## config.mk

```make
export PLATFORM = ihp-sg13g2
export DESIGN_NAME = acq_sequencer
export DESIGN_NICKNAME = d
export VERILOG_FILES = /design/src/rtl/acq_sequencer.sv
export SDC_FILE = /design/constraint.sdc
export NUM_CORES = 1
export LEC_CHECK = 0
export BUFFER_PORTS_ARGS = -buffer_cell sg13g2_buf_2
export CORE_MARGIN = 24
export CORE_UTILIZATION = 45
export DETAILED_ROUTE_END_ITERATION = 10
export PLACE_DENSITY = 0.7
export SLEW_MARGIN = 25
export SYNTH_ARGS = -nofsm -noshare
export SYNTH_HDL_FRONTEND = slang
export SYNTH_SLANG_ARGS = --single-unit
export TNS_END_PERCENT = 5
```

## constraint.sdc

```tcl
create_clock -name clk -period 2.7 [get_ports clk]
set_clock_uncertainty 0.15 [all_clocks]
set_input_delay 0.81 -clock clk [delete_from_list [all_inputs] [get_ports clk]]
set_output_delay 0.81 -clock clk [all_outputs]
set_load 0.1 [all_outputs]
```

## src/rtl/acq_sequencer.sv

```systemverilog
// acq_sequencer: runs SAMPLES signal-channel then SAMPLES noise-channel ADC conversions,
// then launches the comparator. Define ACQ_TIMEOUT_EN to add the wait-state watchdog.
module acq_sequencer #(
  parameter int SAMPLES     = 2,
  parameter int CNT_W       = 10,
  parameter int TIMEOUT_CYC = 1024
) (
  input  logic             clk,
  input  logic             rst_n,
  input  logic             start,
  input  logic             abort,
  input  logic             adc_eoc,
  input  logic             complete_comparator,
  output logic             adc_soc,
  output logic             adc_chan_sel,
  output logic             done_signal,
  output logic             done_noise,
  output logic             start_comparator,
  output logic             busy,
  output logic             seq_done,
  output logic [CNT_W-1:0] sample_idx,
  output logic             err_timeout
);

  localparam logic [2:0] S_IDLE      = 3'd0;
  localparam logic [2:0] S_SOC       = 3'd1;
  localparam logic [2:0] S_WAIT_EOC  = 3'd2;
  localparam logic [2:0] S_CMP_START = 3'd3;
  localparam logic [2:0] S_CMP_WAIT  = 3'd4;
  localparam logic [2:0] S_FINISH    = 3'd5;

  localparam logic [CNT_W-1:0] LAST_IDX = CNT_W'(SAMPLES - 1);
  localparam logic [CNT_W-1:0] FULL_IDX = CNT_W'(SAMPLES);

  logic [2:0]       state_q, state_d;
  logic [CNT_W-1:0] idx_q, idx_d;
  logic             chan_q, chan_d;
  logic             done_sig_q, done_sig_d;
  logic             done_noise_q, done_noise_d;
  logic             err_q, err_d;
  logic             sync1_q, sync2_q, eoc_prev_q;
  logic             eoc_rise;
  logic             timeout_hit;

  // Two flops settle the asynchronous EOC; the third remembers the last settled level.
  // NOTE: sequential state uses non-blocking assignments and the async active-low reset.
  always_ff @(posedge clk or negedge rst_n) begin
    if (!rst_n) begin
      sync1_q    <= 1'b0;
      sync2_q    <= 1'b0;
      eoc_prev_q <= 1'b0;
    end else begin
      sync1_q    <= adc_eoc;
      sync2_q    <= sync1_q;
      eoc_prev_q <= sync2_q;
    end
  end

  assign eoc_rise = sync2_q & ~eoc_prev_q;

`ifdef ACQ_TIMEOUT_EN
  localparam int               WD_W    = $clog2(TIMEOUT_CYC) + 1;
  localparam logic [WD_W-1:0]  WD_LAST = WD_W'(TIMEOUT_CYC - 1);

  logic [WD_W-1:0] wd_q, wd_d;
  logic            in_wait;

  assign in_wait     = (state_q == S_WAIT_EOC) || (state_q == S_CMP_WAIT);
  assign timeout_hit = in_wait && (wd_q == WD_LAST);

  // Restarts from zero whenever a wait state is entered or left.
  always_comb begin
    wd_d = '0;
    if (in_wait && (state_d == state_q)) wd_d = wd_q + 1'b1;
  end

  always_ff @(posedge clk or negedge rst_n) begin
    if (!rst_n) wd_q <= '0;
    else        wd_q <= wd_d;
  end
`else
  assign timeout_hit = 1'b0;
`endif

  // NOTE: every always_comb output gets a default first so no latch is inferred.
  always_comb begin
    state_d      = state_q;
    idx_d        = idx_q;
    chan_d       = chan_q;
    done_sig_d   = done_sig_q;
    done_noise_d = done_noise_q;
    err_d        = err_q;
    if (abort && (state_q != S_IDLE)) begin
      state_d      = S_IDLE;
      idx_d        = '0;
      chan_d       = 1'b0;
      done_sig_d   = 1'b0;
      done_noise_d = 1'b0;
    end else begin
      case (state_q)
        S_IDLE: begin
          if (start && !abort) begin
            idx_d        = '0;
            chan_d       = 1'b0;
            done_sig_d   = 1'b0;
            done_noise_d = 1'b0;
            err_d        = 1'b0;
            state_d      = S_SOC;
          end
        end
        S_SOC:       state_d = S_WAIT_EOC;
        S_WAIT_EOC: begin
          // The awaited event is tested first so it wins over a same-cycle expiry.
          if (eoc_rise) begin
            if (idx_q == LAST_IDX) begin
              if (!chan_q) begin
                done_sig_d = 1'b1;
                chan_d     = 1'b1;
                idx_d      = '0;
                state_d    = S_SOC;
              end else begin
                done_noise_d = 1'b1;
                idx_d        = FULL_IDX;
                state_d      = S_CMP_START;
              end
            end else begin
              idx_d   = idx_q + 1'b1;
              state_d = S_SOC;
            end
          end else if (timeout_hit) begin
            err_d        = 1'b1;
            done_sig_d   = 1'b0;
            done_noise_d = 1'b0;
            state_d      = S_IDLE;
          end
        end
        S_CMP_START: state_d = S_CMP_WAIT;
        S_CMP_WAIT: begin
          if (complete_comparator) begin
            state_d = S_FINISH;
          end else if (timeout_hit) begin
            err_d        = 1'b1;
            done_sig_d   = 1'b0;
            done_noise_d = 1'b0;
            state_d      = S_IDLE;
          end
        end
        S_FINISH:    state_d = S_IDLE;
        default:     state_d = S_IDLE;
      endcase
    end
  end

  always_ff @(posedge clk or negedge rst_n) begin
    if (!rst_n) begin
      state_q      <= S_IDLE;
      idx_q        <= '0;
      chan_q       <= 1'b0;
      done_sig_q   <= 1'b0;
      done_noise_q <= 1'b0;
      err_q        <= 1'b0;
    end else begin
      state_q      <= state_d;
      idx_q        <= idx_d;
      chan_q       <= chan_d;
      done_sig_q   <= done_sig_d;
      done_noise_q <= done_noise_d;
      err_q        <= err_d;
    end
  end

  // Pulses are suppressed in an abort cycle so nothing is launched on the way out.
  assign adc_soc          = (state_q == S_SOC) && !abort;
  assign start_comparator = (state_q == S_CMP_START) && !abort;
  assign seq_done         = (state_q == S_FINISH) && !abort;
  assign busy             = (state_q != S_IDLE);
  assign adc_chan_sel     = chan_q;
  assign done_signal      = done_sig_q;
  assign done_noise       = done_noise_q;
  assign sample_idx       = idx_q;
  assign err_timeout      = err_q;

endmodule

```

==> results_dict.tcl, run 1 <==
set metrics [dict create \
    status "completed" \
    ys_seq_area_share_pct 52.0 \
    gr-total-overflow 0 \
    drv_cap 0 \
    grt_pass1_vias 873 \
    dr.pass1.iters 4 \
    p_leak_nw 120 \
    root_buffer "buf_2" \
    cts_tree "built" \
    place.gp.congestion 0.496 \
    totalWireLength_um 3160 \
    synth_cell_types 26 \
    synthesis.nets 114 \
    cp_top_family "buffers and inverters" \
    num_rows 16 \
    grt_usage_pct 3.80 \
    grt_setup_unrepaired "no" \
    cts_setup_buffers 0 \
    start_util_pct 47.0 \
    critPathCaptureType "output port" \
    drive_gt1_share_pct 23.2 \
    metal4WireLength_um 41 \
    regArea_um2 931 \
    cts_resized 0 \
    dp_hpwl_um 2480 \
    die_w_um 111 \
    antenna_cells 0 \
    worst_path_largest_cell_delay_ns 0.23 \
    worstPathArrival_ns 1.34 \
    power_frac_clock_pct 16.4 \
    clock_latency_ns 0.18 \
    finalSetupViolations 0 \
    period_share_pct 85.1 \
    die_y_um 111 \
    p_sw_mw 0.137 \
    crit_buf_inv 3 \
    tns_ns 0 \
    synth_area_um2 1790 \
    powerDensity_nw_per_um2 290 \
    core_area_um2 3800 \
    vdd_drop_max_mv 1.96 \
    synthTopCellsByArea "dfrbpq_1 52%, o21ai_1 5.6%, a21oi_1 5.1%" \
    worst-setup-path-type "in2out" \
    multi_input_area_um2 800 \
    crit_chain "buf_2 -> buf_1 -> nor3_2 -> buf_2" \
    holdCritPathClass "reg2reg" \
    clk_path_buf_depth 2 \
    final_antenna_net_count 0 \
    fill_cells 210 \
    antenna_found_initial 0 \
    synth.avg_cell_area_um2 16.6 \
    grt_pass1_wl_um 5180 \
    yosys.area.top_type "dfrbpq_1" \
    finalCriticalPeriod_ns 2.30 \
    die-area_um2 12300 \
    power_frac_comb_pct 16.4 \
    wl_metal3_um 1320 \
    worstPathRequired_ns 1.74 \
    synthFlopType "dfrbpq_1" \
    cts_inserted_buffers 5 \
    avgRoutedWirePerCell_um 22.9 \
    drv_fanout 0 \
    slew_viol_final 0 \
    port_buffers 22 \
    yosysWarnings 1 \
    cts_max_level 2 \
    slew_headroom_pct 90.1 \
    syn_to_final_growth_pct 14.4 \
    synth_cells 108 \
    synth_commonest_cells "19 x dfrbpq_1, 11 x nor2_1, 11 x o21ai_1, 10 x a21oi_1, 8 x nand2_1" \
    cts.sinks 19 \
    ios 24 \
    crit_path_frequent_cell "buf_2" \
    power_frac_seq_pct 67.2 \
    vias 807 \
    worstMarginPinSlew_ns 0.248 \
    synth_most_common_cell "dfrbpq_1" \
    drtIter0Drc 42 \
    finalHoldViolCount 0 \
    metal2_length_um 1800 \
    ys_seq_elements 19 \
    internal_power_mw 0.455 \
    grt_max_degree 9 \
    start_kind "input port" \
    vias_per_cell 5.85 \
    drc 0 \
    swShare_pct 23.2 \
    taps 0 \
    crit_fanout 8 \
    cts-hold-fix-buffers 0 \
    fin_util_pct 53.8 \
    crit_slowest_cell "buf_2" \
    synth.top_cell.area_share_pct 52.0 \
    clkSlewWorstSetupHoldPaths_ns 0.05 \
    nets 145 \
    fmax_mhz 435 \
]
-- cell usage in the layout, fill, tap and decap left out, types with 5 or more instances in the layout --
| master | n |
|---|---|
| nor2_1 | 11 |
| nor2b_1 | 5 |
| inv_1 | 5 |
| o21ai_1 | 11 |
| nand2_1 | 8 |
| a21oi_1 | 10 |
| buf_1 | 5 |
| buf_2 | 27 |
| dfrbpq_1 | 19 |
| or3_1 | 7 |
-- path summary, 6_finish.rpt --
check                                        from                         to  slack (ns)  depth (start not counted)
min in group asynchronous                   rst_n  sample_idx[2]$_DFFE_PN0P_        0.70                          1
min reg2reg                     sync1_q$_DFF_PN0_          sync2_q$_DFF_PN0_        0.05                          0
min                             sync1_q$_DFF_PN0_          sync2_q$_DFF_PN0_        0.05                          0
max in group asynchronous                   rst_n   adc_chan_sel$_DFFE_PN0P_        1.40                          2
max                                         abort                   seq_done        0.40                          4
max reg2reg                state_q[0]$_DFFE_PN0P_  sample_idx[8]$_DFFE_PN0P_        1.42                          5
-- stage by stage --
stage	instance area [um^2]	std cells	total power, mW	setup slack (ns)	hold WS, ns
floorplan	1800	108	0.483	0.192	0.0336
global placement	2000	132	0.501	0.416	0.0366
detailed placement	2000	132	0.502	0.405	0.0399
CTS	2050	138	0.596	0.404	0.0547
global route	2050	138	0.617	0.374	0.0615
finish	2050	138	0.593	0.403	0.0524
-- flip-flops by register name, summed over array words and instances (netlist names) --
name	flops
sample_idx	10
adc_chan_sel	1
sync2_q	1
eoc_prev_q	1
done_signal	1
sync1_q	1
state_q	3
done_noise	1
-- kinds of logic after synthesis --
| group | after synthesis | share of synthesized area [%] |
|---|---|---|
| AND/OR/NAND/NOR | 53 | 28.0 |
| AO/OA/AOI/OAI | 25 | 13.6 |
| flip-flops | 19 | 52.0 |
| buffers and inverters | 7 | 3.25 |
| XOR/XNOR | 2 | 1.62 |
| multiplexers | 1 | 1.12 |
| other | 1 | 0.406 |
-- layer usage --
layer	share of wire, %	track usage [%]
Metal5	0	0
Metal4	1.3	0
Metal2	57	9.53
Metal3	42	6.08
-- final cells by class --
cell class	instances	share of cell area, %
sequential	19	45.5
multi-input combinational	81	39.1
tie	1	0.355
clock buffer	5	2.22
inverter	4	1.06
timing repair buffer	27	11.5
clock inverter	1	0.266
-- worst reg2reg max path: stages, from the launching register on --
cell and delay, ns:
dfrbpq_1 0.25, or3_1 0.21, and2_2 0.13, o21ai_1 0.23, or3_1 0.14, a21oi_1 0.06
-- power groups by stage --
stage	Combinational [mW]	Sequential [mW]	Clock, mW
2_1_floorplan	0.0661	0.416	0
3_3_place_gp	0.0975	0.404	0
3_5_place_dp	0.0980	0.404	0
4_1_cts	0.0986	0.398	0.100
5_1_grt	0.105	0.398	0.114
6_report	0.0974	0.398	0.0971
Note: power is estimated with default switching activity, not from simulation.
==> run 2, diff against run 1 <==
Clock period 2.7 ns to 2.6 ns, I/O delays scaled along.
==> results_dict.tcl, run 2 (synthesis results as in run 1) <==
set metrics [dict create \
    cts_setup_buffers 0 \
    reg2reg_to "sample_idx[9]$_DFFE_PN0P_" \
    tns_ns 0 \
    clk_path_buf_depth 2 \
    crit_path_frequent_cell "buf_2" \
    crit_slowest_cell "buf_2" \
    die-area_um2 12300 \
    fmax_mhz 447 \
    drv_cap 0 \
    fill_cells 212 \
    critPathCaptureType "output port" \
    drtIter0Drc 54 \
    num_rows 16 \
    multi_input_area_um2 800 \
    finalSetupViolations 0 \
    largest_register_ffs 10 \
    startpoint "abort" \
    vdd_drop_max_mv 2.19 \
    drive_gt1_share_pct 23.2 \
    powerDensity_nw_per_um2 301 \
    cts_max_level 2 \
    finalHoldViolCount 0 \
    endpoint "seq_done" \
    reg2reg_depth 6 \
    dr.pass1.iters 4 \
    finalCriticalPeriod_ns 2.24 \
    clock_latency_ns 0.19 \
    cts_resized 0 \
    grt_max_degree 9 \
    vias_per_cell 5.95 \
    total_power_mw 0.616 \
    port_buffers 22 \
    gr-total-overflow 0 \
    slew_headroom_pct 90.1 \
    crit_fanout 8 \
    start_kind "input port" \
    core_area_um2 3800 \
    grt_pass1_vias 814 \
    p_leak_nw 120 \
    totalWireLength_um 3130 \
    period_share_pct 86.0 \
    avgRoutedWirePerCell_um 22.6 \
    root_buffer "buf_2" \
    r2r_setup_slack_ns 1.32 \
    drv_fanout 0 \
    syn_to_final_growth_pct 14.4 \
    start_util_pct 47.0 \
    min_path_cells 0 \
    layout_commonest_cell "buf_2" \
    status "completed" \
    vias 821 \
    grt_setup_unrepaired "no" \
    cts-hold-fix-buffers 0 \
    antenna_found_initial 0 \
    hold_ws_ns 0.0534 \
    holdCritPathClass "reg2reg" \
    place.gp.congestion 0.496 \
    layout_common_cells "27 x buf_2, 19 x dfrbpq_1, 11 x nor2_1, 11 x o21ai_1, 10 x a21oi_1" \
    clkSlewWorstSetupHoldPaths_ns 0.05 \
    grt_usage_pct 3.74 \
    worst_path_largest_cell_delay_ns 0.23 \
    drc 0 \
    ios 24 \
    worstPathArrival_ns 1.31 \
    die_w_um 111 \
    grt_pass1_wl_um 4950 \
    r2r-start "state_q[1]$_DFFE_PN0P_" \
    worstMarginPinSlew_ns 0.248 \
    final_antenna_net_count 0 \
    cts_tree "built" \
    cts.sinks 19 \
    cts_inserted_buffers 5 \
    dp_hpwl_um 2460 \
    crit_chain "buf_2 -> buf_1 -> nor3_2 -> buf_2" \
    nets 145 \
    worstPathRequired_ns 1.67 \
    regArea_um2 931 \
    die_y_um 111 \
    worst-setup-path-type "in2out" \
    taps 0 \
    slew_viol_final 0 \
    antenna_cells 0 \
]
## run 2: how the worst min path moves through the flow
stage / startpoint / endpoint / slack [ns]
3_5_place_dp: sync1_q$_DFF_PN0_ / sync2_q$_DFF_PN0_ / 0.04
3_3_place_gp: sync1_q$_DFF_PN0_ / sync2_q$_DFF_PN0_ / 0.04
4_1_cts: sync1_q$_DFF_PN0_ / sync2_q$_DFF_PN0_ / 0.05
2_1_floorplan: sync1_q$_DFF_PN0_ / sync2_q$_DFF_PN0_ / 0.03
5_1_grt: sync1_q$_DFF_PN0_ / sync2_q$_DFF_PN0_ / 0.06
6_report: sync1_q$_DFF_PN0_ / sync2_q$_DFF_PN0_ / 0.05
## run 2: power by group
group / internal, mW / total [mW] / switching (mW)
sequential: 0.406 / 0.413 / 0.00771
combinational: 0.0278 / 0.101 / 0.0734
clock: 0.0393 / 0.101 / 0.0618
## run 2: per-stage QoR
step                      std cells  area [um^2]  util, %  setup WS (ns)
after floorplan                 108         1800        -          0.152
final                           138         2050     53.8          0.363
after detailed placement        132         2000     52.5          0.368
after CTS                       138         2050     53.8          0.365
after global placement          132         2000     52.5          0.375
after global routing            138         2050     53.8          0.329
## run 2: layout make-up
class	instances	area share, %
Sequential cell	19	45.5
Multi-Input combinational cell	81	39.1
Timing Repair Buffer	27	11.5
Clock buffer	5	2.22
Inverter	4	1.06
Tie cell	1	0.355
Clock inverter	1	0.266
## run 2: layer usage
layer | track usage (%) | routed length (um) | vias to the layer above
Metal5 | 0 | 0 | -
Metal4 | 0 | 27 | 0
Metal3 | 5.90 | 1360 | 10
Metal2 | 9.49 | 1740 | 363
Metal1 | - | - | 448
## run 2: worst max-delay path, delay by kind of cell
kind | cells | cell delay (ns)
buffers and inverters | 3 | 0.42
and+or+nand+nor | 1 | 0.10
==> run 3, diff against run 2 <==
Settings changed: CTS_BUF_LIST set to sg13g2_buf_8, MAX_ROUTING_LAYER set to Metal4.
==> results_dict.tcl, run 3 (synthesis results as in run 1) <==
set metrics [dict create \
    cts_inserted_buffers 5 \
    drv_fanout 0 \
    dp_slack_ns 0.368 \
    antenna_cells 0 \
    layout_common_cells "22 x buf_2, 19 x dfrbpq_1, 11 x nor2_1, 11 x o21ai_1, 10 x a21oi_1" \
    vias 814 \
    cts_tree "built" \
    ios 24 \
    die-area_um2 12300 \
    clock_latency_ns 0.14 \
    cts-hold-fix-buffers 0 \
    gr-total-overflow 0 \
    root_buffer "buf_8" \
    worstPathRequired_ns 1.67 \
    cp_top_family "buffers and inverters" \
    vdd_drop_max_mv 3.91 \
    totalWireLength_um 3130 \
    cts_setup_buffers 0 \
    slew_viol_final 0 \
    die_w_um 111 \
    drtIter0Drc 35 \
    worstPathArrival_ns 1.30 \
    vias_per_cell 5.90 \
    grt_usage_pct 5.25 \
    power_frac_comb_pct 13.8 \
    nets 145 \
    crit_buf_inv 3 \
    drc 0 \
    powerDensity_nw_per_um2 347 \
    dr.pass1.iters 3 \
    holdCritPathClass "reg2reg" \
    avgRoutedWirePerCell_um 22.7 \
    core_area_um2 3800 \
    taps 0 \
    hold_end "sync2_q$_DFF_PN0_" \
    grt_max_degree 9 \
    finalSetupViolations 0 \
    finalCriticalPeriod_ns 2.23 \
    antenna_found_initial 0 \
    period_share_pct 85.9 \
    port_buffers 22 \
    clkSlewWorstSetupHoldPaths_ns 0.02 \
    fmax_mhz 448 \
    grt_pass1_wl_um 4950 \
    worstMarginPinSlew_ns 0.248 \
    start_util_pct 47.0 \
    hp-start "sync1_q$_DFF_PN0_" \
    slew_headroom_pct 90.1 \
    cts_resized 0 \
    r2r-start "state_q[1]$_DFFE_PN0P_" \
    finalHoldViolCount 0 \
    min_path_cells 0 \
    reg2reg_depth 6 \
    status "completed" \
    crit_fanout 8 \
    cts_max_level 2 \
    drive_gt1_share_pct 23.2 \
    worst_path_largest_cell_delay_ns 0.23 \
    start_kind "input port" \
    swShare_pct 21.2 \
    power_frac_clock_pct 29.6 \
    dp_hpwl_um 2460 \
    crit_chain "buf_2 -> buf_1 -> nor3_2 -> buf_2" \
    crit_slowest_cell "buf_2" \
    clk_path_buf_depth 2 \
    fin_util_pct 55.7 \
    critPathCaptureType "output port" \
    power_frac_seq_pct 56.6 \
    num_rows 16 \
    syn_to_final_growth_pct 18.5 \
    crit_path_frequent_cell "buf_2" \
    drv_cap 0 \
    grt_pass1_vias 832 \
    fill_cells 208 \
    postLayoutSetupSlackWorst_ns 0.366 \
    cts.sinks 19 \
    final_antenna_net_count 0 \
    reg2reg_to "sample_idx[9]$_DFFE_PN0P_" \
    layout_commonest_cell "buf_2" \
    largest_register_ffs 10 \
    tns_ns 0 \
    worst-setup-path-type "in2out" \
    place.gp.congestion 0.613 \
    grt_setup_unrepaired "no" \
    p_leak_nw 118 \
    p_sw_mw 0.156 \
    die_y_um 111 \
    r2r_setup_slack_ns 1.33 \
    internal_power_mw 0.579 \
]
-- run 3: cell types whose count changed in the layout (fill, tap and decap cells not counted) --
| cell | delta |
|---|---|
| buf_8 | +5 |
| buf_2 | -5 |
-- run 3: worst register-to-register path: stages (launching register included) --
cell      delay (ns)
dfrbpq_1        0.20
buf_1           0.14
nand3b_1        0.14
a21oi_2         0.12
o21ai_1         0.16
or3_1           0.16
a21oi_1         0.07
-- run 3: routing by layer --
layer   share of wire (%)  track usage, %  wire, um
Metal5                  0               -         0
Metal4               0.90               0        28
Metal3                 43            5.85      1340
Metal2                 56            9.72      1760
-- run 3: stage by stage --
step	instance area, um^2	hold WS [ns]	cells	total power, mW
after CTS	2120	0.0451	138	0.741
after global routing	2120	0.0489	138	0.761
after detailed placement	2000	0.0385	132	0.521
final	2120	0.0453	138	0.736
after floorplan	1800	0.0336	108	0.501
after global placement	2000	0.0365	132	0.521
-- run 3: power groups by stage --
stage / sequential (mW) / combinational (mW) / clock [mW]
global route: 0.418 / 0.109 / 0.234
CTS: 0.416 / 0.102 / 0.223
floorplan: 0.432 / 0.0687 / 0
global placement: 0.419 / 0.101 / 0
detailed placement: 0.420 / 0.102 / 0
finish: 0.417 / 0.101 / 0.218
-- run 3: cell type report --
cell class	count	area, um^2	share of cell area (%)
clock buffers	5	118	5.57
clock inverters	1	5.44	0.257
inverters	4	21.8	1.03
multi-input cells	81	800	37.8
flip-flops and latches	19	931	43.9
tie cells	1	7.26	0.342
repair buffers	27	236	11.1
-- run 3: how the worst max path moves through the flow --
stage                     start  endpoint  depth (start not counted)  slack (ns)
after floorplan           abort   adc_soc                          2        0.15
after global placement    abort  seq_done                          4        0.38
after detailed placement  abort  seq_done                          4        0.37
after CTS                 abort  seq_done                          4        0.37
after global routing      abort  seq_done                          4        0.33
final                     abort  seq_done                          4        0.37
